The PDK used here is IHP SG13G2 with a modified .lib file: the timing, capacitance and power values were changed, while the .lef, .gds and wire RC files are unchanged. All results below are for the modified .lib, and differ from what the original PDK gives.

`src/rtl/vend_pkg.sv`:
```
// Types and default parameters shared by the coin acceptor and the vending FSM.
package vend_pkg;

    // Denomination code handed between the coin front end and the vending FSM.
    typedef enum logic [1:0] {
        COIN_NONE    = 2'd0,
        COIN_NICKEL  = 2'd1,
        COIN_DIME    = 2'd2,
        COIN_QUARTER = 2'd3
    } coin_e;

    // Output sequencer states of the coin acceptor.
    typedef enum logic [1:0] {
        IDLE  = 2'd0,
        PULSE = 2'd1,
        GAP   = 2'd2
    } acc_state_e;

    localparam int DEF_DEBOUNCE_CYCLES = 4;
    localparam int DEF_GAP_CYCLES      = 2;
    localparam int DEF_PEND_MAX        = 3;

endpackage

```
`src/rtl/coin_debounce.sv`:
```
// One coin-sensor input stage: 2-flop synchroniser, debounce counter and a
// rising-edge detector that yields a single-cycle coin event.
module coin_debounce
    import vend_pkg::*;
#(
    parameter int DEBOUNCE_CYCLES = DEF_DEBOUNCE_CYCLES
) (
    input  logic clk,
    input  logic rst_n,
    input  logic sens,
    output logic evt
);

    localparam logic [7:0] CNT_TC = 8'(DEBOUNCE_CYCLES - 1);

    logic       sync1;
    logic       sync2;
    logic [7:0] cnt;
    logic       level;
    logic       level_d;

    // Bring the raw asynchronous sensor into the clk domain.
    always_ff @(posedge clk or negedge rst_n) begin
        if (!rst_n) begin
            sync1 <= 1'b0;
            sync2 <= 1'b0;
        end else begin
            sync1 <= sens;
            sync2 <= sync1;
        end
    end

    // Flip the debounced level only after a full run of disagreeing samples;
    // a single agreeing sample restarts the run.
    always_ff @(posedge clk or negedge rst_n) begin
        if (!rst_n) begin
            cnt   <= 8'd0;
            level <= 1'b0;
        end else if (sync2 == level) begin
            cnt <= 8'd0;
        end else if (cnt == CNT_TC) begin
            cnt   <= 8'd0;
            level <= ~level;
        end else begin
            cnt <= cnt + 8'd1;
        end
    end

    // Delayed copy of the debounced level for edge detection.
    always_ff @(posedge clk or negedge rst_n) begin
        if (!rst_n) begin
            level_d <= 1'b0;
        end else begin
            level_d <= level;
        end
    end

    // The event is combinational so the pending counter updates on the very
    // next edge after the debounced level rises.
    assign evt = level & ~level_d;

endmodule

```
`src/rtl/coin_acceptor.sv`:
```
// Coin front end: debounces three coin sensors, queues accepted coins per
// denomination and replays them as mutually exclusive one-cycle pulses,
// each followed by an idle gap.
//
//  state | meaning
//  ------+-----------------------------------------------------------
//  IDLE  | waiting; picks quarter > dime > nickel, takes one coin
//  PULSE | selected output high for exactly one cycle
//  GAP   | all outputs low for GAP_CYCLES cycles
module coin_acceptor
    import vend_pkg::*;
#(
    parameter int DEBOUNCE_CYCLES = DEF_DEBOUNCE_CYCLES,
    parameter int GAP_CYCLES      = DEF_GAP_CYCLES,
    parameter int PEND_MAX        = DEF_PEND_MAX
) (
    input  logic clk,
    input  logic rst_n,
    input  logic sens_quarter,
    input  logic sens_dime,
    input  logic sens_nickel,
    input  logic accept_en,
    output logic quarter,
    output logic dime,
    output logic nickel,
    output logic reject,
    output logic busy
);

    localparam int                PEND_W    = $clog2(PEND_MAX + 1);
    localparam logic [PEND_W-1:0] PEND_FULL = PEND_W'(PEND_MAX);
    localparam logic [PEND_W-1:0] PEND_ONE  = PEND_W'(1);
    localparam logic [3:0]        GAP_LOAD  = 4'(GAP_CYCLES - 1);

    localparam logic [1:0] ST_IDLE  = IDLE;
    localparam logic [1:0] ST_PULSE = PULSE;
    localparam logic [1:0] ST_GAP   = GAP;

    // Channel index into the per-denomination vectors.
    localparam int CH_N = 0;
    localparam int CH_D = 1;
    localparam int CH_Q = 2;

    logic [2:0]        evt;
    logic [2:0]        inc;
    logic [2:0]        dec;
    logic [2:0]        drop;
    logic [PEND_W-1:0] pend     [3];
    logic [PEND_W-1:0] pend_nxt [3];

    logic [1:0] state;
    logic [1:0] state_nxt;
    coin_e      sel;
    coin_e      sel_nxt;
    logic [3:0] gap_tmr;
    logic [3:0] gap_tmr_nxt;
    logic       busy_nxt;

    coin_debounce #(.DEBOUNCE_CYCLES(DEBOUNCE_CYCLES)) u_deb_quarter (
        .clk   (clk),
        .rst_n (rst_n),
        .sens  (sens_quarter),
        .evt   (evt[CH_Q])
    );

    coin_debounce #(.DEBOUNCE_CYCLES(DEBOUNCE_CYCLES)) u_deb_dime (
        .clk   (clk),
        .rst_n (rst_n),
        .sens  (sens_dime),
        .evt   (evt[CH_D])
    );

    coin_debounce #(.DEBOUNCE_CYCLES(DEBOUNCE_CYCLES)) u_deb_nickel (
        .clk   (clk),
        .rst_n (rst_n),
        .sens  (sens_nickel),
        .evt   (evt[CH_N])
    );

    // Fixed-priority pick of the coin to replay; only taken from IDLE.
    always_comb begin
        dec = 3'b000;
        if (state == ST_IDLE) begin
            if (pend[CH_Q] != '0) begin
                dec[CH_Q] = 1'b1;
            end else if (pend[CH_D] != '0) begin
                dec[CH_D] = 1'b1;
            end else if (pend[CH_N] != '0) begin
                dec[CH_N] = 1'b1;
            end
        end
    end

    // Accept or drop each new coin; a full counter being drained this cycle
    // still has room for the new coin.
    always_comb begin
        inc      = 3'b000;
        drop     = 3'b000;
        pend_nxt = pend;
        for (int i = 0; i < 3; i++) begin
            inc[i]  = evt[i] && accept_en && ((pend[i] != PEND_FULL) || dec[i]);
            drop[i] = evt[i] && !inc[i];
            if (inc[i] && !dec[i]) begin
                pend_nxt[i] = pend[i] + PEND_ONE;
            end else if (dec[i] && !inc[i]) begin
                pend_nxt[i] = pend[i] - PEND_ONE;
            end
        end
    end

    // Output sequencer next-state logic; the gap timer is a down-counter.
    always_comb begin
        state_nxt   = state;
        sel_nxt     = sel;
        gap_tmr_nxt = gap_tmr;
        case (state)
            ST_IDLE: begin
                if (dec != 3'b000) begin
                    state_nxt = ST_PULSE;
                    sel_nxt   = dec[CH_Q] ? COIN_QUARTER :
                                dec[CH_D] ? COIN_DIME : COIN_NICKEL;
                end
            end
            ST_PULSE: begin
                state_nxt   = ST_GAP;
                gap_tmr_nxt = GAP_LOAD;
            end
            ST_GAP: begin
                if (gap_tmr == 4'd0) begin
                    state_nxt = ST_IDLE;
                end else begin
                    gap_tmr_nxt = gap_tmr - 4'd1;
                end
            end
            default: begin
                state_nxt = ST_IDLE;
            end
        endcase
    end

    // Busy looks at next-state values so it drops on the same edge the
    // sequencer returns to IDLE with nothing left to replay.
    always_comb begin
        busy_nxt = (state_nxt != ST_IDLE);
        for (int i = 0; i < 3; i++) begin
            if (pend_nxt[i] != '0) begin
                busy_nxt = 1'b1;
            end
        end
    end

    // Pending counters.
    always_ff @(posedge clk or negedge rst_n) begin
        if (!rst_n) begin
            for (int i = 0; i < 3; i++) begin
                pend[i] <= '0;
            end
        end else begin
            pend <= pend_nxt;
        end
    end

    // Sequencer state, selected coin, gap timer and status flags.
    always_ff @(posedge clk or negedge rst_n) begin
        if (!rst_n) begin
            state   <= ST_IDLE;
            sel     <= COIN_NONE;
            gap_tmr <= 4'd0;
            busy    <= 1'b0;
            reject  <= 1'b0;
        end else begin
            state   <= state_nxt;
            sel     <= sel_nxt;
            gap_tmr <= gap_tmr_nxt;
            busy    <= busy_nxt;
            reject  <= |drop;
        end
    end

    // Decoded from flops only, so reset clears a pulse in progress at once.
    assign quarter = (state == ST_PULSE) && (sel == COIN_QUARTER);
    assign dime    = (state == ST_PULSE) && (sel == COIN_DIME);
    assign nickel  = (state == ST_PULSE) && (sel == COIN_NICKEL);

endmodule

```
`config.mk`:
```
export PLATFORM = ihp-sg13g2
export DESIGN_NAME = coin_acceptor
export DESIGN_NICKNAME = d
export VERILOG_FILES = /design/src/rtl/vend_pkg.sv /design/src/rtl/coin_debounce.sv /design/src/rtl/coin_acceptor.sv
export SDC_FILE = /design/constraint.sdc
export NUM_CORES = 1
export LEC_CHECK = 0
export ABC_AREA = 1
export BUFFER_PORTS_ARGS = -buffer_cell sg13g2_buf_1
export CAP_MARGIN = 20
export CORE_MARGIN = 25
export CORE_UTILIZATION = 24
export CTS_CLUSTER_DIAMETER = 60
export DETAILED_ROUTE_END_ITERATION = 10
export GPL_TIMING_DRIVEN = 1
export LIB_FILES = /design/modified/sg13g2_stdcell_typ_1p20V_25C.lib
export PLACE_DENSITY = 0.39
export SYNTH_ARGS = -nofsm -noshare
export SYNTH_HDL_FRONTEND = slang
export SYNTH_SLANG_ARGS = --single-unit
```
`constraint.sdc`:
```
create_clock -name clk -period 0.8 [get_ports clk]
set_input_delay 0.16 -clock clk [delete_from_list [all_inputs] [get_ports clk]]
set_output_delay 0.16 -clock clk [all_outputs]
set_load 0.01 [all_outputs]
```
`ihp-sg13g2_excerpts/config.mk`:
```
# Excerpt of ihp-sg13g2/config.mk
# The design's config.mk overrides what is set with ?=.
export DONT_USE_CELLS += \
sg13g2_lgcp_1 \
sg13g2_sighold \
sg13g2_slgcp_1 \
sg13g2_dfrbp_2
export IO_PLACER_V ?= Metal2
export IO_PLACER_H ?= Metal3
export MIN_ROUTING_LAYER    ?= Metal2
export MAX_ROUTING_LAYER    ?= Metal5
```
`ihp-sg13g2_excerpts/tech.lef`:
```
# Excerpt of ihp-sg13g2/lef/sg13g2_tech.lef
LAYER Metal1
  TYPE ROUTING ;
  DIRECTION HORIZONTAL ;
  PITCH 0.42 ;
  WIDTH 0.16 ;
END Metal1
LAYER Metal2
  TYPE ROUTING ;
  DIRECTION VERTICAL ;
  PITCH 0.48 ;
  WIDTH 0.20 ;
END Metal2
LAYER Metal3
  TYPE ROUTING ;
  DIRECTION HORIZONTAL ;
  PITCH 0.42 ;
  WIDTH 0.20 ;
END Metal3
LAYER Metal4
  TYPE ROUTING ;
  DIRECTION VERTICAL ;
  PITCH 0.48 ;
  WIDTH 0.20 ;
END Metal4
LAYER Metal5
  TYPE ROUTING ;
  DIRECTION HORIZONTAL ;
  PITCH 0.42 ;
  WIDTH 0.20 ;
END Metal5
# Excerpt of ihp-sg13g2/lef/sg13g2_stdcell.lef
SITE CoreSite
  CLASS CORE ;
  SIZE 0.48 BY 3.78 ;
END CoreSite
```
`ihp-sg13g2_excerpts/setRC.tcl`:
```
# Excerpt of ihp-sg13g2/setRC.tcl
# kohm/um and pF/um, for estimates until the routed wires are extracted.
set_layer_rc -layer Metal2 -resistance 2.53519E-03 -capacitance 1.69121E-04
set_layer_rc -layer Metal3 -resistance 1.54329E-03 -capacitance 1.82832E-04
set_layer_rc -layer Metal4 -resistance 6.31424E-04 -capacitance 1.66454E-04
set_layer_rc -layer Metal5 -resistance 6.84051E-04 -capacitance 8.57431E-05
set_wire_rc -signal -resistance 2.07259E-03 -capacitance 1.73072E-04
set_wire_rc -clock -resistance 2.48603E-03 -capacitance 1.44812E-04
```
`ihp-sg13g2_excerpts/modified/cells.lib`:
```
/* modified .lib (not the original values) */
/* An excerpt, not the whole library; the values are the modified ones that the flow read. Cells:
   for some kinds of gate, the type with the most total area after synthesis (run 1). Some cells of
   the worst setup path after layout (run 1) are included. Delay tables are given for some arcs of
   that path, cut to the rows and columns near its slews and loads. The other tables are samples,
   cut to their first index points. Other cells, attributes and tables are omitted. */
/* /design/modified/sg13g2_stdcell_typ_1p20V_25C.lib (modified) */
library (sg13g2_stdcell_typ_1p20V_25C) {
  delay_model : table_lookup;
  capacitive_load_unit (1,pf);
  leakage_power_unit : "1pW";
  time_unit : "1ns";
  voltage_unit : "1V";
  nom_voltage : 1.2;
  power_lut_template (POWER_7x7ds1) {
    variable_1 : input_transition_time;
    variable_2 : total_output_net_capacitance;
  }
  lu_table_template (TIMING_DELAY_7x7ds1) {
    variable_1 : input_net_transition;
    variable_2 : total_output_net_capacitance;
  }
  power_lut_template (passive_POWER_7x1ds1) {
    variable_1 : input_transition_time;
  }
  cell (sg13g2_a21oi_1) {
    area : 9.072;
    cell_leakage_power : 91.5816;
    pin (Y) {
      direction : "output";
      function : "!((A1*A2)+B1)";
      max_capacitance : 0.3;
      timing () {
        related_pin : "A1";
        timing_sense : negative_unate;
        timing_type : combinational;
        cell_rise (TIMING_DELAY_7x7ds1) {
          index_1 ("0.0186, 0.0966, 0.174");
          index_2 ("0.001, 0.0234");
          values ( \
            "0.0487866, 0.185851", \
            "0.0755537, 0.219608", \
            "0.0902061, 0.24799" \
          );
        }
      }
    }
    pin (A1) {
      direction : "input";
      capacitance : 0.00277281;
    }
    pin (A2) {
      direction : "input";
      capacitance : 0.00280553;
    }
    pin (B1) {
      direction : "input";
      capacitance : 0.00264803;
    }
  }
  cell (sg13g2_buf_2) {
    area : 9.072;
    pin (X) {
      direction : "output";
      function : "A";
      max_capacitance : 0.6;
      timing () {
        related_pin : "A";
        timing_sense : positive_unate;
        timing_type : combinational;
        cell_rise (TIMING_DELAY_7x7ds1) {
          index_1 ("0.0186, 0.0966");
          index_2 ("0.001, 0.0468, 0.078");
          values ( \
            "0.0487794, 0.109796, 0.147871", \
            "0.0813523, 0.143309, 0.181343" \
          );
        }
      }
    }
    pin (A) {
      direction : "input";
      capacitance : 0.00188587;
    }
  }
  cell (sg13g2_dfrbpq_1) {
    area : 48.9888;
    cell_leakage_power : 536.042;
    pin (Q) {
      direction : "output";
      function : "IQ";
      max_capacitance : 0.3;
    }
    pin (CLK) {
      direction : "input";
      capacitance : 0.00188338;
      internal_power () {
        rise_power (passive_POWER_7x1ds1) {
          index_1 ("0.0186, 0.0966, 0.174");
          values ( \
            "0.0100526, 0.00970106, 0.00972508" \
          );
        }
      }
    }
    pin (D) {
      direction : "input";
      capacitance : 0.000965342;
    }
    pin (RESET_B) {
      direction : "input";
      capacitance : 0.00345893;
    }
    ff (IQ,IQN) {
      clear : "RESET_B'";
      clocked_on : "CLK";
      next_state : "D";
    }
  }
  cell (sg13g2_dfrbpq_2) {
    area : 50.8032;
    pin (Q) {
      direction : "output";
      function : "IQ";
      max_capacitance : 0.6;
      timing () {
        related_pin : "CLK";
        timing_sense : non_unate;
        timing_type : rising_edge;
        cell_rise (TIMING_DELAY_7x7ds1) {
          index_1 ("0.0186, 0.0966, 0.174");
          index_2 ("0.001, 0.0468");
          values ( \
            "0.175853, 0.251207", \
            "0.215279, 0.290624", \
            "0.242251, 0.317579" \
          );
        }
      }
    }
    pin (CLK) {
      direction : "input";
      capacitance : 0.00188976;
    }
    pin (D) {
      direction : "input";
      capacitance : 0.00096783;
    }
    pin (RESET_B) {
      direction : "input";
      capacitance : 0.00348889;
    }
    ff (IQ,IQN) {
      clear : "RESET_B'";
      clocked_on : "CLK";
      next_state : "D";
    }
  }
  cell (sg13g2_inv_1) {
    area : 5.4432;
    cell_leakage_power : 63.0032;
    pin (Y) {
      direction : "output";
      function : "!(A)";
      max_capacitance : 0.3;
    }
    pin (A) {
      direction : "input";
      capacitance : 0.00278143;
    }
  }
  cell (sg13g2_inv_2) {
    area : 7.2576;
    pin (Y) {
      direction : "output";
      function : "!(A)";
      max_capacitance : 0.6;
      timing () {
        related_pin : "A";
        timing_sense : negative_unate;
        timing_type : combinational;
        cell_fall (TIMING_DELAY_7x7ds1) {
          index_1 ("0.0186, 0.0966");
          index_2 ("0.001, 0.0468");
          values ( \
            "0.0157455, 0.0652169", \
            "0.0311385, 0.106697" \
          );
        }
      }
    }
    pin (A) {
      direction : "input";
      capacitance : 0.00550463;
    }
  }
  cell (sg13g2_inv_4) {
    area : 10.8864;
    pin (Y) {
      direction : "output";
      function : "!(A)";
      max_capacitance : 1.2;
      timing () {
        related_pin : "A";
        timing_sense : negative_unate;
        timing_type : combinational;
        cell_fall (TIMING_DELAY_7x7ds1) {
          index_1 ("0.0186, 0.0966");
          index_2 ("0.001, 0.0936");
          values ( \
            "0.0148008, 0.065624", \
            "0.0291021, 0.107086" \
          );
        }
      }
    }
    pin (A) {
      direction : "input";
      capacitance : 0.0108845;
    }
  }
  cell (sg13g2_mux2_1) {
    area : 18.144;
    cell_leakage_power : 224.168;
    pin (X) {
      direction : "output";
      function : "(!S*A0)+(S*A1)";
      max_capacitance : 0.3;
      timing () {
        related_pin : "A0";
        timing_sense : positive_unate;
        timing_type : combinational;
        cell_rise (TIMING_DELAY_7x7ds1) {
          index_1 ("0.0186, 0.0966");
          index_2 ("0.001, 0.0234, 0.039");
          values ( \
            "0.0606548, 0.114873, 0.148953", \
            "0.08792, 0.142394, 0.176548" \
          );
        }
      }
    }
    pin (A0) {
      direction : "input";
      capacitance : 0.00275274;
    }
    pin (A1) {
      direction : "input";
      capacitance : 0.00285576;
    }
    pin (S) {
      direction : "input";
      capacitance : 0.00499981;
    }
  }
  cell (sg13g2_nand2_1) {
    area : 7.2576;
    cell_leakage_power : 65.8089;
    pin (Y) {
      direction : "output";
      function : "!(A*B)";
      max_capacitance : 0.3;
      timing () {
        related_pin : "A";
        timing_sense : negative_unate;
        timing_type : combinational;
        cell_rise (TIMING_DELAY_7x7ds1) {
          index_1 ("0.0186, 0.0966, 0.174");
          index_2 ("0.001, 0.0234");
          values ( \
            "0.0124949, 0.0477732", \
            "0.0240381, 0.0712321", \
            "0.0297986, 0.0898194" \
          );
        }
      }
      internal_power () {
        related_pin : "B";
        rise_power (POWER_7x7ds1) {
          index_1 ("0.0186, 0.0966");
          index_2 ("0.001, 0.0234");
          values ( \
            "0.0017647, 0.00189817", \
            "0.00162669, 0.00177502" \
          );
        }
      }
    }
    pin (A) {
      direction : "input";
      capacitance : 0.00202015;
    }
    pin (B) {
      direction : "input";
      capacitance : 0.00208468;
    }
  }
  cell (sg13g2_nor2_1) {
    area : 7.2576;
    cell_leakage_power : 93.7036;
    pin (Y) {
      direction : "output";
      function : "!(A+B)";
      max_capacitance : 0.3;
      internal_power () {
        related_pin : "B";
        rise_power (POWER_7x7ds1) {
          index_1 ("0.0186, 0.0966, 0.174");
          index_2 ("0.001, 0.0234");
          values ( \
            "0.00143851, 0.00170757", \
            "0.00138479, 0.00154445", \
            "0.00148402, 0.00153021" \
          );
        }
      }
    }
    pin (A) {
      direction : "input";
      capacitance : 0.00218929;
    }
    pin (B) {
      direction : "input";
      capacitance : 0.00210172;
    }
  }
  cell (sg13g2_nor3_2) {
    area : 16.3296;
    pin (Y) {
      direction : "output";
      function : "!(A+B+C)";
      max_capacitance : 0.6;
      timing () {
        related_pin : "C";
        timing_sense : negative_unate;
        timing_type : combinational;
        cell_rise (TIMING_DELAY_7x7ds1) {
          index_1 ("0.0186, 0.0966, 0.174");
          index_2 ("0.001, 0.0468");
          values ( \
            "0.0296307, 0.162257", \
            "0.0444975, 0.181017", \
            "0.0536263, 0.200607" \
          );
        }
      }
    }
    pin (A) {
      direction : "input";
      capacitance : 0.00414698;
    }
    pin (B) {
      direction : "input";
      capacitance : 0.0041413;
    }
    pin (C) {
      direction : "input";
      capacitance : 0.00401173;
    }
  }
  cell (sg13g2_o21ai_1) {
    area : 9.072;
    cell_leakage_power : 145.636;
    pin (Y) {
      direction : "output";
      function : "!((A1+A2)*B1)";
      max_capacitance : 0.3;
      timing () {
        related_pin : "A1";
        timing_sense : negative_unate;
        timing_type : combinational;
        cell_rise (TIMING_DELAY_7x7ds1) {
          index_1 ("0.0186, 0.0966, 0.174");
          index_2 ("0.001, 0.0234, 0.039");
          values ( \
            "0.0401049, 0.134176, 0.19859", \
            "0.057209, 0.153619, 0.218203", \
            "0.0683304, 0.170259, 0.235079" \
          );
        }
      }
    }
    pin (A1) {
      direction : "input";
      capacitance : 0.00337155;
    }
    pin (A2) {
      direction : "input";
      capacitance : 0.0033406;
    }
    pin (B1) {
      direction : "input";
      capacitance : 0.00320963;
    }
  }
  cell (sg13g2_xor2_1) {
    area : 14.5152;
    cell_leakage_power : 295.707;
    pin (X) {
      direction : "output";
      function : "(A^B)";
      max_capacitance : 0.3;
      timing () {
        related_pin : "A";
        timing_sense : non_unate;
        timing_type : combinational;
        cell_rise (TIMING_DELAY_7x7ds1) {
          index_1 ("0.0186, 0.0966");
          index_2 ("0.001, 0.0234");
          values ( \
            "0.0405211, 0.13156", \
            "0.0602643, 0.154399" \
          );
        }
      }
    }
    pin (A) {
      direction : "input";
      capacitance : 0.00494093;
    }
    pin (B) {
      direction : "input";
      capacitance : 0.00441662;
    }
  }
}
```
# results with the modified .lib
## After elaboration in Yosys (flattened, before gate mapping)

Index checks and enable logic that the tools add are counted.
Widths: inputs -> output; s select.

| storage, ports and cells | value |
|---|---|
| input bits | 6 |
| bits in registers | 52 |
| output and inout port bits | 5 |

| operators by class | value |
|---|---|
| bitwise logic cells | 12 |
| reductions and logical operators | 44 |
| equal/unequal tests | 15 |
| muxes and demuxes | 28 |
| $add $sub $neg | 10 |

Operators with widths:

| kind | number |
|---|---|
| $mux 8 | 6 |
| $add 8x1->8 const B | 3 |
| $eq 8x2->1 const B | 3 |
| $mux 2 | 11 |
| $logic_and 1x1->1 | 18 |
| $reduce_bool 2->1 | 8 |
| $reduce_and 2->1 | 5 |
| $not 1->1 | 9 |
| $ne 2x2->1 const B | 4 |
| $pmux 4 s2 | 1 |
| $mux 1 | 7 |
| $add 2x1->2 const B | 3 |
| $eq 2x2->1 const B | 3 |
| $logic_not 1->1 | 6 |
| $pmux 2 s3 | 1 |
| $sub 2x1->2 const B | 3 |
| $eq 2x1->1 const B | 2 |
| $logic_not 4->1 | 1 |
| $mux 4 | 1 |
| $sub 4x1->4 const B | 1 |
| $and 1x1->1 | 3 |
| $eq 1x1->1 | 3 |
| $logic_or 1x1->1 | 3 |
| $mux 3 | 1 |
| 3 further kinds | 3 |

## Logic depth before layout (Yosys ltp)

Gate-level depths: netlist (run 1).

| depth | value |
|---|---|
| word-level depth | 15 |
| mapped depth | 12 |
| gate-level depth less buffers | 12 |

## By module

Synthesis (run 1) repeated with hierarchy kept, for this count alone.

| second synthesis, totals | value |
|---|---|
| cell total of the unflattened synthesis | 275 |
| area, all modules | 4389.0 µm² |

By module, submodules not included:

| module | area an instance (µm²) | times used | cells an instance |
|---|---|---|---|
| coin_debounce | 930.8 | 3 | 53 |
| coin_acceptor | 1596.6 | 1 | 116 |

## Worst setup path before layout (run 1)

OpenSTA, ideal clock, no wires.

| timing path | value |
|---|---|
| path kind | register to register |
| start point | register pend[0] in the netlist's numbering |
| end point | register busy |
| arrival | 490 ps |
| cell stages (with the launch flop) | 11 |
| path slack | 190 ps |
| library setup time | 120 ps |
| buffers on the path | 0 |
| data required time | 680 ps |
| path through | dfrbpq_1 nor2_2 nand2b_1 inv_2 nor2_2 nand2_2 nor2_2 nor2b_1 nand2_1 nor2_2 nand2_2 |

RTL lines:

| element | line | RTL |
|---|---|---|
| from (decl) | coin_acceptor.sv:48 | `logic [PEND_W-1:0] pend [3];` |
| from (signal assigned) | coin_acceptor.sv:159 | `pend <= pend_nxt;` |
| $reduce_bool 2->1 * | coin_acceptor.sv:84 | `if (pend[CH_Q] != '0) begin` |
| $mux 2 or $mux 1 (tied branches) | coin_acceptor.sv:84 |  |
| $mux 3 * | coin_acceptor.sv:83 | `if (state == ST_IDLE) begin` |
| $reduce_bool 3->1 * | coin_acceptor.sv:118 | `if (dec != 3'b000) begin` |
| $mux 2 * | coin_acceptor.sv:118 |  |
| $pmux 2 s3 * | coin_acceptor.sv:116 | `case (state)` |
| named net state_nxt[0] | coin_acceptor.sv:52 | `logic [1:0] state_nxt;` |
| $reduce_bool 2->1 * | coin_acceptor.sv:144 | `busy_nxt = (state_nxt != ST_IDLE);` |
| $mux 1 * (3 in a row) | coin_acceptor.sv:146 | `if (pend_nxt[i] != '0) begin` |
| named net busy_nxt | coin_acceptor.sv:57 | `logic busy_nxt;` |
| to (signal assigned) | coin_acceptor.sv:175 | `busy <= busy_nxt;` |
| to (decl) | coin_acceptor.sv:27 | `output logic busy` |

Mark *: on every way through the listed nets, which the timed path passes. The rest lies on a longest branch.
A chain may end at the register's enable or synchronous reset.

## Worst setup path in the final report (run 1)

| timing path | value |
|---|---|
| start point | register state[0] |
| end point | output port nickel |

| on the way | value |
|---|---|
| word-level cells in the longest chain between the ends | 2 |

RTL lines:

| element | line | RTL |
|---|---|---|
| from (decl) | coin_acceptor.sv:51 | `logic [1:0] state;` |
| from (signal assigned) | coin_acceptor.sv:172 | `state <= state_nxt;` |
| $eq 2x1->1 | coin_acceptor.sv:183 | `assign nickel = (state == ST_PULSE) && (sel == COIN_NICKEL);` |
| $logic_and 1x1->1 | coin_acceptor.sv:183 |  |
| to (decl) | coin_acceptor.sv:25 | `output logic nickel,` |

No other way between the ends.

## Cells and area after synthesis (run 1), for the excerpt's cell types

Instances and area:

| cell type | number | area of all instances (µm²) |
|---|---|---|
| dfrbpq_1 | 52 | 2547.4 |
| nand2_1 | 47 | 341.1 |
| nor2_1 | 35 | 254.0 |
| inv_1 | 41 | 223.2 |
| o21ai_1 | 10 | 90.7 |
| xor2_1 | 3 | 43.5 |
| mux2_1 | 1 | 18.1 |
| inv_2 | 2 | 14.5 |
| a21oi_1 | 1 | 9.1 |
| other types (9) | 81 | 792.9 |
| total | 273 | 4334.6 |

## Slew, load and delay along the final worst setup path (run 1)

Extracted parasitics: loads include the wires, and delays are computed at the effective capacitance, not at the whole load.

| start of the path | value |
|---|---|
| path kind | register to output |
| launch clock arrival | 0.1810 ns |

Arc by arc:

| cell type | pins | transitions | wire delay to the input (ns) | input slew (ns) | fanout | output load (pF) | cell delay (ns) |
|---|---|---|---|---|---|---|---|
| dfrbpq_2 | CLK->Q | rise->rise | 0.0000 | 0.0350 | 2 | 0.0080 | 0.1956 |
| inv_2 | A->Y | rise->fall | 0.0000 | 0.0328 | 1 | 0.0047 | 0.0229 |
| nor2_2 | A->Y | fall->rise | 0.0000 | 0.0143 | 2 | 0.0152 | 0.0513 |
| inv_4 | A->Y | rise->fall | 0.0002 | 0.0523 | 4 | 0.0189 | 0.0330 |
| nor3_2 | C->Y | fall->rise | 0.0001 | 0.0231 | 1 | 0.0043 | 0.0400 |
| buf_2 | A->X | rise->rise | 0.0000 | 0.0418 | 1 | 0.0143 | 0.0762 |

| at the end point | value |
|---|---|
| arrival | 0.6006 ns |
| data required time | 0.6400 ns |
| path slack | 0.0394 ns |

# results with the modified .lib
==> flow_summary_export.csv, run 1 <==
group,metric,value,unit
synthesis,syn_area_per_cell,15.9,um^2
layout,final_nets,315,
layout,area_growth,9.08,%
grt,antenna_found_initial,0,
floorplanning,die_area,34000,um^2
route,first_iter_violations,54,
floorplanning,num_io_pins,11,
layout,drive_above_1_share,0.161,
timing,grt_setup_unrepaired,"true",
route,wire_per_inst,19.7,um
worst_setup_path,cp-end-kind,"output pin",
synthesis,synth_warnings,1,
clock_tree,cts_tree,"done",
grt,gr-total-overflow,0,
power_and_ir_drop,p_int,4.91,mW
timing,slew_headroom,0.940,
timing,finalHoldViolCount,0,
timing,skew,0.00570,ns
power_and_ir_drop,power,6.45,mW
synthesis,seq_area_frac_synth,0.588,
synthesis,synthCells,273,
placed_design,dp_hpwl,4750,um
floorplanning,num_tap_cells,0,
clock_tree,cts.path.max_buffers,2,
timing,whs,0.0456,ns
route,drtPass1Iterations,4,
worst_setup_path,crit_required,0.64,ns
synthesis,synth_top_area_share,0.588,
worst_setup_path,r2r_cells,9,
timing,fmax,1310,MHz
synthesis,ys_seq_elements,52,
clock_tree,htreeDepth,3,
worst_setup_path,critPathLaunchType,"flip-flop",
grt,grt_pass1_wl,10200,um
grt,grt_max_degree,9,
timing,drv_fanout,0,
power_and_ir_drop,pwr-share-seq,0.646,
placed_design,gp_congestion,0.474,
layout,diodes,0,
power_and_ir_drop,ir_drop,8.87,mV
power_and_ir_drop,p_leak,792,nW
route,viasPerCell,5.60,
min_path,hold_path_depth,1,
floorplanning,rows,35,
power_and_ir_drop,power_frac_clock,0.126,
route,drc,0,
floorplanning,die_y,184,um
synthesis,synth_nets,279,
layout,n_fill_cell,1237,
worst_setup_path,cp_slowest_cell,"dfrbpq_2",
synthesis,synthTopCellsByArea,"dfrbpq_1 (59%), nand2_1 (7.9%), nor2_1 (5.9%), nor3_1 (5.2%), inv_1 (5.1%)",
grt,grt_pass1_vias,1764,
clock_tree,hold_buffers,0,
timing,min_period_over_period,0.951,
floorplanning,initial_core_util,0.245,
power_and_ir_drop,power_density,1360,nW/um^2
floorplanning,coreArea,17700,um^2
timing,worst_pin_slew,0.151,ns
clock_tree,insertion_delay,0.19,ns
synthesis,yosysUniqueCellTypes,18,
placed_design,numPortBuffers,10,
flow_run,max_cap_violations,0,
route,antenna_left,0,
timing,layout_min_cycle_time,0.761,ns
worst_setup_path,cp_max_fo,4,
power_and_ir_drop,swShare,0.238,
timing,slew_violations,0,
grt,grtUsageTotal,0.0267,
clock_tree,clk_pin_slew,0.04,ns
clock_tree,numCtsBuffers,9,
route,wl,6130,um
synthesis,syn-cell-area,4330,um^2
power_and_ir_drop,p_comb_frac,0.227,
worst_setup_path,cp_cell_sequence,"inv_2, nor2_2, inv_4, nor3_2, buf_2",
worst_setup_path,worstPathArrival,0.60,ns
worst_setup_path,cp_slowest_stage_delay,0.20,ns
clock_tree,numClockSinks,52,
power_and_ir_drop,power_switching,1.54,mW
outcome,status,"finished clean",
layout,final_common_cell,"dfrbpq_1",
worst_setup_path,critPathKind,"flip-flop to output pin",
synthesis,yosys.area.top_type,"dfrbpq_1",
route,vias,1741,
clock_tree,cts_root_buf,"buf_4",
layout,final_cell_mix,"dfrbpq_1 (51), nand2_1 (47), inv_1 (39)",
timing,setup_viol,0,
min_path,holdCritPathClass,"input port to flip-flop",
floorplanning,die_width,184,um
[synth_stat cells, drive strengths merged]
| cell type | instances |
|---|---|
| a21oi | 1 |
| dfrbpq | 52 |
| inv | 43 |
| mux2 | 1 |
| nand2 | 56 |
| nand2b | 5 |
| nand3 | 16 |
| nand4 | 2 |
| nor2 | 46 |
| nor2b | 9 |
| nor3 | 25 |
| nor4 | 4 |
| o21ai | 10 |
| xor2 | 3 |
[routing by layer]
metal	GRT usage	vias to the layer above	part of all wire	wire length, um
Metal1	-	978	-	-
Metal2	0.0610	746	0.53	3260
Metal3	0.0470	17	0.46	2810
Metal4	0	0	0.0091	56
Metal5	0	-	0	0
[metrics by stage]
stage | cell area, um^2 | std cells | worst slack, ns | setup TNS [ns] | util
final | 4730 | 311 | 0.0394 | 0 | 0.267
after global routing | 4730 | 311 | -0.0384 | -0.132 | 0.267
after CTS | 4710 | 310 | 0.00218 | 0 | 0.266
after detailed placement | 4500 | 296 | 0.0780 | 0 | 0.254
after global placement | 4500 | 296 | 0.0655 | 0 | 0.254
after floorplan | 4330 | 273 | 0.190 | 0 | -
[power groups by stage]
stage          Clock [mW]  Combinational [mW]  Sequential, mW
6_report            0.816                1.47            4.17
5_1_grt             0.984                1.74            4.22
4_1_cts             0.875                1.48            4.17
3_5_place_dp            0                1.43            4.20
3_3_place_gp            0                1.45            4.20
2_1_floorplan           0                1.03            4.16
[cell families after synthesis]
family,share of synthesized area
compound gates,0.0230
xor+xnor,0.0100
buf+inv,0.0548
flops,0.588
mux,0.00419
simple gates,0.320
[final timing paths]
kind / start / end / slack (ns)
min in group asynchronous: rst_n / u_deb_nickel.cnt[5] / 0.30
max: state[0] / nickel / 0.04
max in group asynchronous: rst_n / busy / 0.32
max reg2reg: state[0] / busy / 0.05
min reg2reg: u_deb_nickel.sync1 / u_deb_nickel.sync2 / 0.20
min: sens_dime / u_deb_dime.sync1 / 0.05
[sequential cells by signal (all words and copies together) (netlist names), 2 cells and up]
| signal | flops |
|---|---|
| state | 2 |
| u_deb_nickel.cnt | 8 |
| u_deb_dime.cnt | 8 |
| sel | 2 |
| u_deb_quarter.cnt | 8 |
| pend | 6 |
| gap_tmr | 4 |
[cell type report]
| class | count | area [um^2] | area share |
|---|---|---|---|
| clock buffer | 13 | 167 | 0.0353 |
| inverter | 43 | 245 | 0.0518 |
| multi-input combinational | 178 | 1580 | 0.334 |
| sequential | 52 | 2550 | 0.539 |
| timing repair buffer | 25 | 189 | 0.0399 |
[critical path, delay by kind of cell (launching register included)]
family        cells  cell delay (ns)
buf+inv           3             0.13
flops             1             0.20
simple gates      2             0.09
[timing repair]
action	CTS	global route
setup buffers	1	1
resized for setup	9	3
pin swaps	0	1
setup endpoints to repair	3	4
Note: power is estimated with default switching activity, not from simulation.
==> inputs of run 2 (changes only) <==
- ABC_AREA: 1 -> not set
- REMOVE_ABC_BUFFERS: not set -> 1
# results with the modified .lib
==> run 2 against run 1 <==
The run now ends with negative setup slack unresolved; sequential power decreased by 4%; area after synthesis shrank 0.29%; via count is 0.98% lower; sequential share of layout area down 4.0 points; register-to-register slack got worse by 0.15 ns; clock-buffer cell count unchanged; wire length up 6.8%; non-clock buffer count rose by 52; fmax is 15% lower; critical endpoint is now busy; largest cell class unchanged.
==> flow_summary_export.csv, run 2 <==
group,metric,value,unit
outcome,status,"finished with violations",
outcome,violations,"negative setup slack",
synthesis,syn-cell-area,4320,um^2
worst_setup_path,cp_slowest_cell,"dfrbpq_1",
floorplanning,die_width,184,um
worst_setup_path,crit_buf_inv,2,
clock_tree,numCtsBuffers,9,
synthesis,yosys.area.top_type,"dfrbpq_1",
route,drtPass1Iterations,4,
floorplanning,rows,35,
synthesis,synthTopCellsByArea,"dfrbpq_1 (59%), nor2_1 (6.4%), xnor2_1 (4.7%), xor2_1 (3.4%), nand2_1 (3.0%)",
timing,whs,0.0443,ns
synthesis,synthCells,231,
timing,min_period_over_period,1.12,
synthesis,seq_area_frac_synth,0.589,
clock_tree,cts_tree,"done",
route,viasPerCell,5.44,
worst_setup_path,crit_required,0.87,ns
timing,fin_tns_setup,-0.423,ns
timing,setup_viol,7,
clock_tree,numClockSinks,52,
timing,grt_setup_unrepaired,"true",
grt,grt_pass1_wl,10500,um
layout,n_fill_cell,1199,
timing,slew_violations,0,
min_path,holdCritPathClass,"input port to flip-flop",
layout,final_common_cell,"buf_1",
grt,grtUsageTotal,0.0277,
clock_tree,insertion_delay,0.18,ns
worst_setup_path,cp-end-kind,"flip-flop",
power_and_ir_drop,power_density,1290,nW/um^2
floorplanning,coreArea,17700,um^2
synthesis,synth_top_area_share,0.589,
layout,reg.largest.list,"u_deb_dime.cnt x8, u_deb_nickel.cnt x8, u_deb_quarter.cnt x8",
timing,drv_fanout,0,
power_and_ir_drop,power,6.56,mW
power_and_ir_drop,p_leak,775,nW
worst_setup_path,path_depth,7,
grt,gr-total-overflow,0,
worst_setup_path,path_common_cell,"buf_1",
layout,final_nets,321,
timing,layout_min_cycle_time,0.899,ns
timing,finalHoldViolCount,0,
worst_setup_path,cp_slowest_stage_delay,0.19,ns
layout,final_cell_mix,"buf_1 (62), dfrbpq_1 (52), nor2_1 (36)",
route,wire_per_inst,20.7,um
worst_setup_path,worstPathArrival,0.97,ns
synthesis,synth.most_common_cell,"dfrbpq_1",
flow_run,max_cap_violations,0,
power_and_ir_drop,ir_drop,20.2,mV
clock_tree,cts.path.max_buffers,2,
layout,diodes,0,
floorplanning,die_area,33900,um^2
clock_tree,clk_pin_slew,0.04,ns
synthesis,yosysUniqueCellTypes,28,
worst_setup_path,r2r_slack,-0.1,ns
worst_setup_path,critPathLaunchType,"flip-flop",
placed_design,dp_hpwl,4680,um
grt,grt_max_degree,9,
worst_setup_path,cp_cell_sequence,"buf_1, nor4_2, buf_1, or2_2, a22oi_1, or4_1, or3_1",
synthesis,synth-main-ff-cell,"dfrbpq_1",
timing,fmax,1110,MHz
layout,area_growth,18.1,%
route,first_iter_violations,43,
route,drc,0,
worst_setup_path,r2r_cells,7,
timing,worst_pin_slew,0.198,ns
placed_design,pre_cts_ws,-0.0718,ns
synthesis,ys_seq_elements,52,
synthesis,synth.top_cells.by_count,"dfrbpq_1 (52), nor2_1 (38), nand2_1 (18), o21ai_1 (14), xnor2_1 (14)",
timing,skew,0.00634,ns
floorplanning,num_tap_cells,0,
grt,grt_pass1_vias,1821,
placed_design,gp_congestion,0.466,
synthesis,synth_warnings,1,
floorplanning,initial_core_util,0.245,
route,vias,1724,
worst_setup_path,cp_max_fo,3,
worst_setup_path,critPathKind,"flip-flop to flip-flop",
placed_design,numPortBuffers,10,
synthesis,syn_area_per_cell,18.7,um^2
floorplanning,num_io_pins,11,
grt,antenna_found_initial,0,
layout,drive_above_1_share,0.132,
min_path,hold_path_depth,1,
floorplanning,die_y,184,um
route,wl,6550,um
clock_tree,htreeDepth,3,
timing,slew_headroom,0.921,
worst_setup_path,critical-path-top-delay-family,"simple AND/OR/NAND/NOR gates",
timing,layout_setup_ws,-0.0989,ns
route,antenna_left,0,
clock_tree,cts_root_buf,"buf_4",
run 2: cell types whose count changed after synthesis, sizes merged, moves of 11 or more:
cell	delta
inv	-37
a21oi	+11
xnor2	+14
nand2	-38
nor3	-20
run 2: layer usage:
layer / track usage / up-vias / wire (um)
Metal5: 0 / - / 0
Metal1: - / 996 / -
Metal2: 0.0635 / 724 / 3550
Metal4: 0 / 0 / 25
Metal3: 0.0488 / 4 / 2970
run 2: report_power, final:
group / total, mW / internal (mW) / switching, mW
Combinational: 1.70 / 0.772 / 0.931
Clock: 0.851 / 0.377 / 0.474
Sequential: 4.01 / 3.86 / 0.144
run 2: area by class of cell:
type	instances	area, um^2	share of cell area
inverters	6	34.5	0.00675
multi-input cells	169	1740	0.341
clock buffers	13	167	0.0327
flip-flops and latches	52	2550	0.499
repair buffers	77	615	0.121
run 2: through the flow:
stage | instances | utilization | area (um^2)
after detailed placement | 287 | 0.266 | 4700
after CTS | 307 | 0.282 | 4980
after floorplan | 227 | - | 4260
after global placement | 287 | 0.266 | 4700
after global routing | 317 | 0.289 | 5100
final | 317 | 0.289 | 5100
run 2: logic make-up after synthesis:
| logic type | after synthesis | synth area share |
|---|---|---|
| buffers and inverters | 10 | 0.0218 |
| xor gates and xnor gates | 24 | 0.0806 |
| AOI/OAI and AO/OA | 31 | 0.0680 |
| DFF | 52 | 0.589 |
| muxes | 3 | 0.0126 |
| and+or+nand+nor | 111 | 0.228 |
run 2: final timing paths:
path	startpoint	endpoint
max reg2reg	state[0]	busy
max in group asynchronous	rst_n	u_deb_dime.cnt[1]
min reg2reg	u_deb_quarter.sync1	u_deb_quarter.sync2
min	sens_dime	u_deb_dime.sync1
min in group asynchronous	rst_n	u_deb_nickel.cnt[3]
max	state[0]	busy
run 2: worst reg2reg max path, delay by kind of cell (launching register included):
| kind | cells | stage delay [ns] |
|---|---|---|
| compound gates | 1 | 0.07 |
| buf+inv | 2 | 0.15 |
| flops | 1 | 0.19 |
| simple gates | 4 | 0.38 |
run 2: timing repair:
action	CTS	global route
endpoints found under the hold margin	0	0
setup buffers	7	10
gates resized for setup	13	12
pin swaps	8	10
setup endpoints to repair	6	14
hold buffers	0	0
==> inputs of run 3 (changes only) <==
- CELL_PAD_IN_SITES_DETAIL_PLACEMENT: not set -> 0
- CELL_PAD_IN_SITES_GLOBAL_PLACEMENT: not set -> 1
- CORE_MARGIN: 25 -> 30
- PLACE_DENSITY: 0.39 -> 0.43
- clock period: 0.8 -> 1.1 ns (I/O delays scaled with it)
# results with the modified .lib
==> run 3 against run 2 <==
Global-route usage fell by 0.26 points; clock power fell by 28%; total power fell by 32%; the run now ends clean; combinational power fell by 50%; via count fell by 7.5%; critical path type is now flip-flop to output pin; core utilization fell by 2.9 points.
==> flow_summary_export.csv, run 3 (synthesized netlist as in run 2, its figures left out) <==
group,metric,value,unit
outcome,status,"finished clean",
placed_design,detailed_place.area,4430,um^2
clock_tree,clk_pin_slew,0.04,ns
power_and_ir_drop,power_switching,1.02,mW
clock_tree,insertion_delay,0.18,ns
timing,drv_fanout,0,
clock_tree,cts_resized,0,
timing,setup_viol,0,
route,vias,1594,
grt,grt_max_degree,9,
route,wl_metal2,3290,um
worst_setup_path,r2r_cells,5,
placed_design,numPortBuffers,10,
floorplanning,rows,35,
clock_tree,cts_root_buf,"buf_4",
worst_setup_path,crit_required,0.88,ns
placed_design,dp_hpwl,4530,um
worst_setup_path,r2r_start,"state[0]",
min_path,hold_end,"u_deb_quarter.sync1",
route,wl,6280,um
power_and_ir_drop,ir_drop,6.50,mV
grt,grt_pass1_wl,10400,um
min_path,hold_path_depth,1,
timing,fin_tns_setup,0,ns
worst_setup_path,critPathKind,"flip-flop to output pin",
power_and_ir_drop,p_comb_frac,0.192,
grt,grtUsageTotal,0.0251,
route,viasPerCell,6.06,
route,metal4_length,9,um
worst_setup_path,cp_slowest_cell,"dfrbpq_1",
flow_run,max_cap_violations,0,
route,wl_metal3,2980,um
clock_tree,cts.path.max_buffers,2,
route,drc,0,
grt,gr-total-overflow,0,
timing,slew_headroom,0.919,
placed_design,gp_congestion,0.479,
route,first_iter_violations,57,
floorplanning,coreArea,17700,um^2
worst_setup_path,worstPathArrival,0.73,ns
route,wire_per_inst,23.9,um
power_and_ir_drop,power_frac_clock,0.138,
route,drtPass1Iterations,4,
placed_design,post-place-cells,250,
layout,diodes,0,
floorplanning,initial_core_util,0.244,
floorplanning,num_tap_cells,0,
layout,final_cell_mix,"dfrbpq_1 (52), nor2_1 (38), buf_1 (19)",
clock_tree,postCtsSetupRepairBufs,0,
worst_setup_path,cp_slowest_stage_delay,0.22,ns
power_and_ir_drop,p_leak,806,nW
floorplanning,die_width,194,um
timing,layout_min_cycle_time,0.955,ns
timing,slew_violations,0,
timing,layout_setup_ws,0.145,ns
worst_setup_path,critPathLaunchType,"flip-flop",
layout,final_common_cell,"dfrbpq_1",
clock_tree,htreeDepth,3,
worst_setup_path,r2r_slack,0.20,ns
timing,fmax,1050,MHz
worst_setup_path,cp_max_fo,5,
grt,grt_pass1_vias,1724,
grt,antenna_found_initial,0,
layout,final_nets,267,
layout,fin_cells,263,
layout,drive_above_1_share,0.0722,
worst_setup_path,cp_cell_sequence,"nor2b_1, and3_1, buf_1",
clock_tree,hold_buffers,0,
timing,skew,0.00429,ns
power_and_ir_drop,swShare,0.229,
worst_setup_path,rr_endpoint,"busy",
clock_tree,cts_tree,"done",
min_path,holdCritPathClass,"input port to flip-flop",
power_and_ir_drop,p_int,3.43,mW
clock_tree,numClockSinks,52,
route,antenna_left,0,
floorplanning,die_area,37700,um^2
min_path,worstHoldStart,"sens_quarter",
power_and_ir_drop,power_density,968,nW/um^2
worst_setup_path,cp-end-kind,"output pin",
timing,grt_setup_unrepaired,"false",
clock_tree,numCtsBuffers,9,
placed_design,pre_cts_ws,0.202,ns
timing,min_period_over_period,0.868,
route,maxUsedRoutingLayer,"Metal4",
floorplanning,num_io_pins,11,
power_and_ir_drop,pwr-share-seq,0.671,
layout,area_growth,6.47,%
layout,fin_area,4600,um^2
floorplanning,die_y,194,um
layout,reg.largest.list,"u_deb_dime.cnt x8, u_deb_nickel.cnt x8, u_deb_quarter.cnt x8",
timing,worst_pin_slew,0.203,ns
timing,finalHoldViolCount,0,
==> run 3: layout make-up <==
cell class,instances,area (um^2)
Inverter,6,32.7
Sequential cell,52,2550
Multi-Input combinational cell,169,1680
Clock buffer,13,167
Fill cell,1214,13100
Timing Repair Buffer,23,174
==> run 3: routing by layer <==
layer   GRT usage  vias to the layer above
Metal5          0                        -
Metal1          -                      882
Metal3     0.0432                        6
Metal2     0.0587                      706
Metal4          0                        0
==> run 3: worst max-delay path: cells and delay by family, from the launching register on <==
kind / cells / cell delay, ns
simple gates: 2 / 0.24
flops: 1 / 0.22
buf+inv: 1 / 0.09
==> run 3: power groups by stage <==
stage	registers (mW)	logic, mW	clock network (mW)
floorplan	2.99	0.580	0
global placement	3.02	0.899	0
detailed placement	3.02	0.877	0
CTS	2.99	0.878	0.663
global route	3.03	1.00	0.722
finish	2.99	0.854	0.613
==> run 3: worst max path at each step <==
stage,start,endpoint,slack [ns],depth (start not counted)
after global routing,state[0],dime,0.03,3
after floorplan,state[0],busy,0.18,5
after CTS,state[0],quarter,0.12,3
final,state[0],dime,0.15,3
after detailed placement,accept_en,busy,0.20,6
after global placement,accept_en,busy,0.21,6
==> run 3: metrics by stage <==
stage,power [mW],hold slack [ns],util
finish,4.45,0.107,0.260
global route,4.75,0.0737,0.260
CTS,4.53,0.0887,0.260
detailed placement,3.89,0.193,0.250
global placement,3.92,0.193,0.250
floorplan,3.57,0.191,-
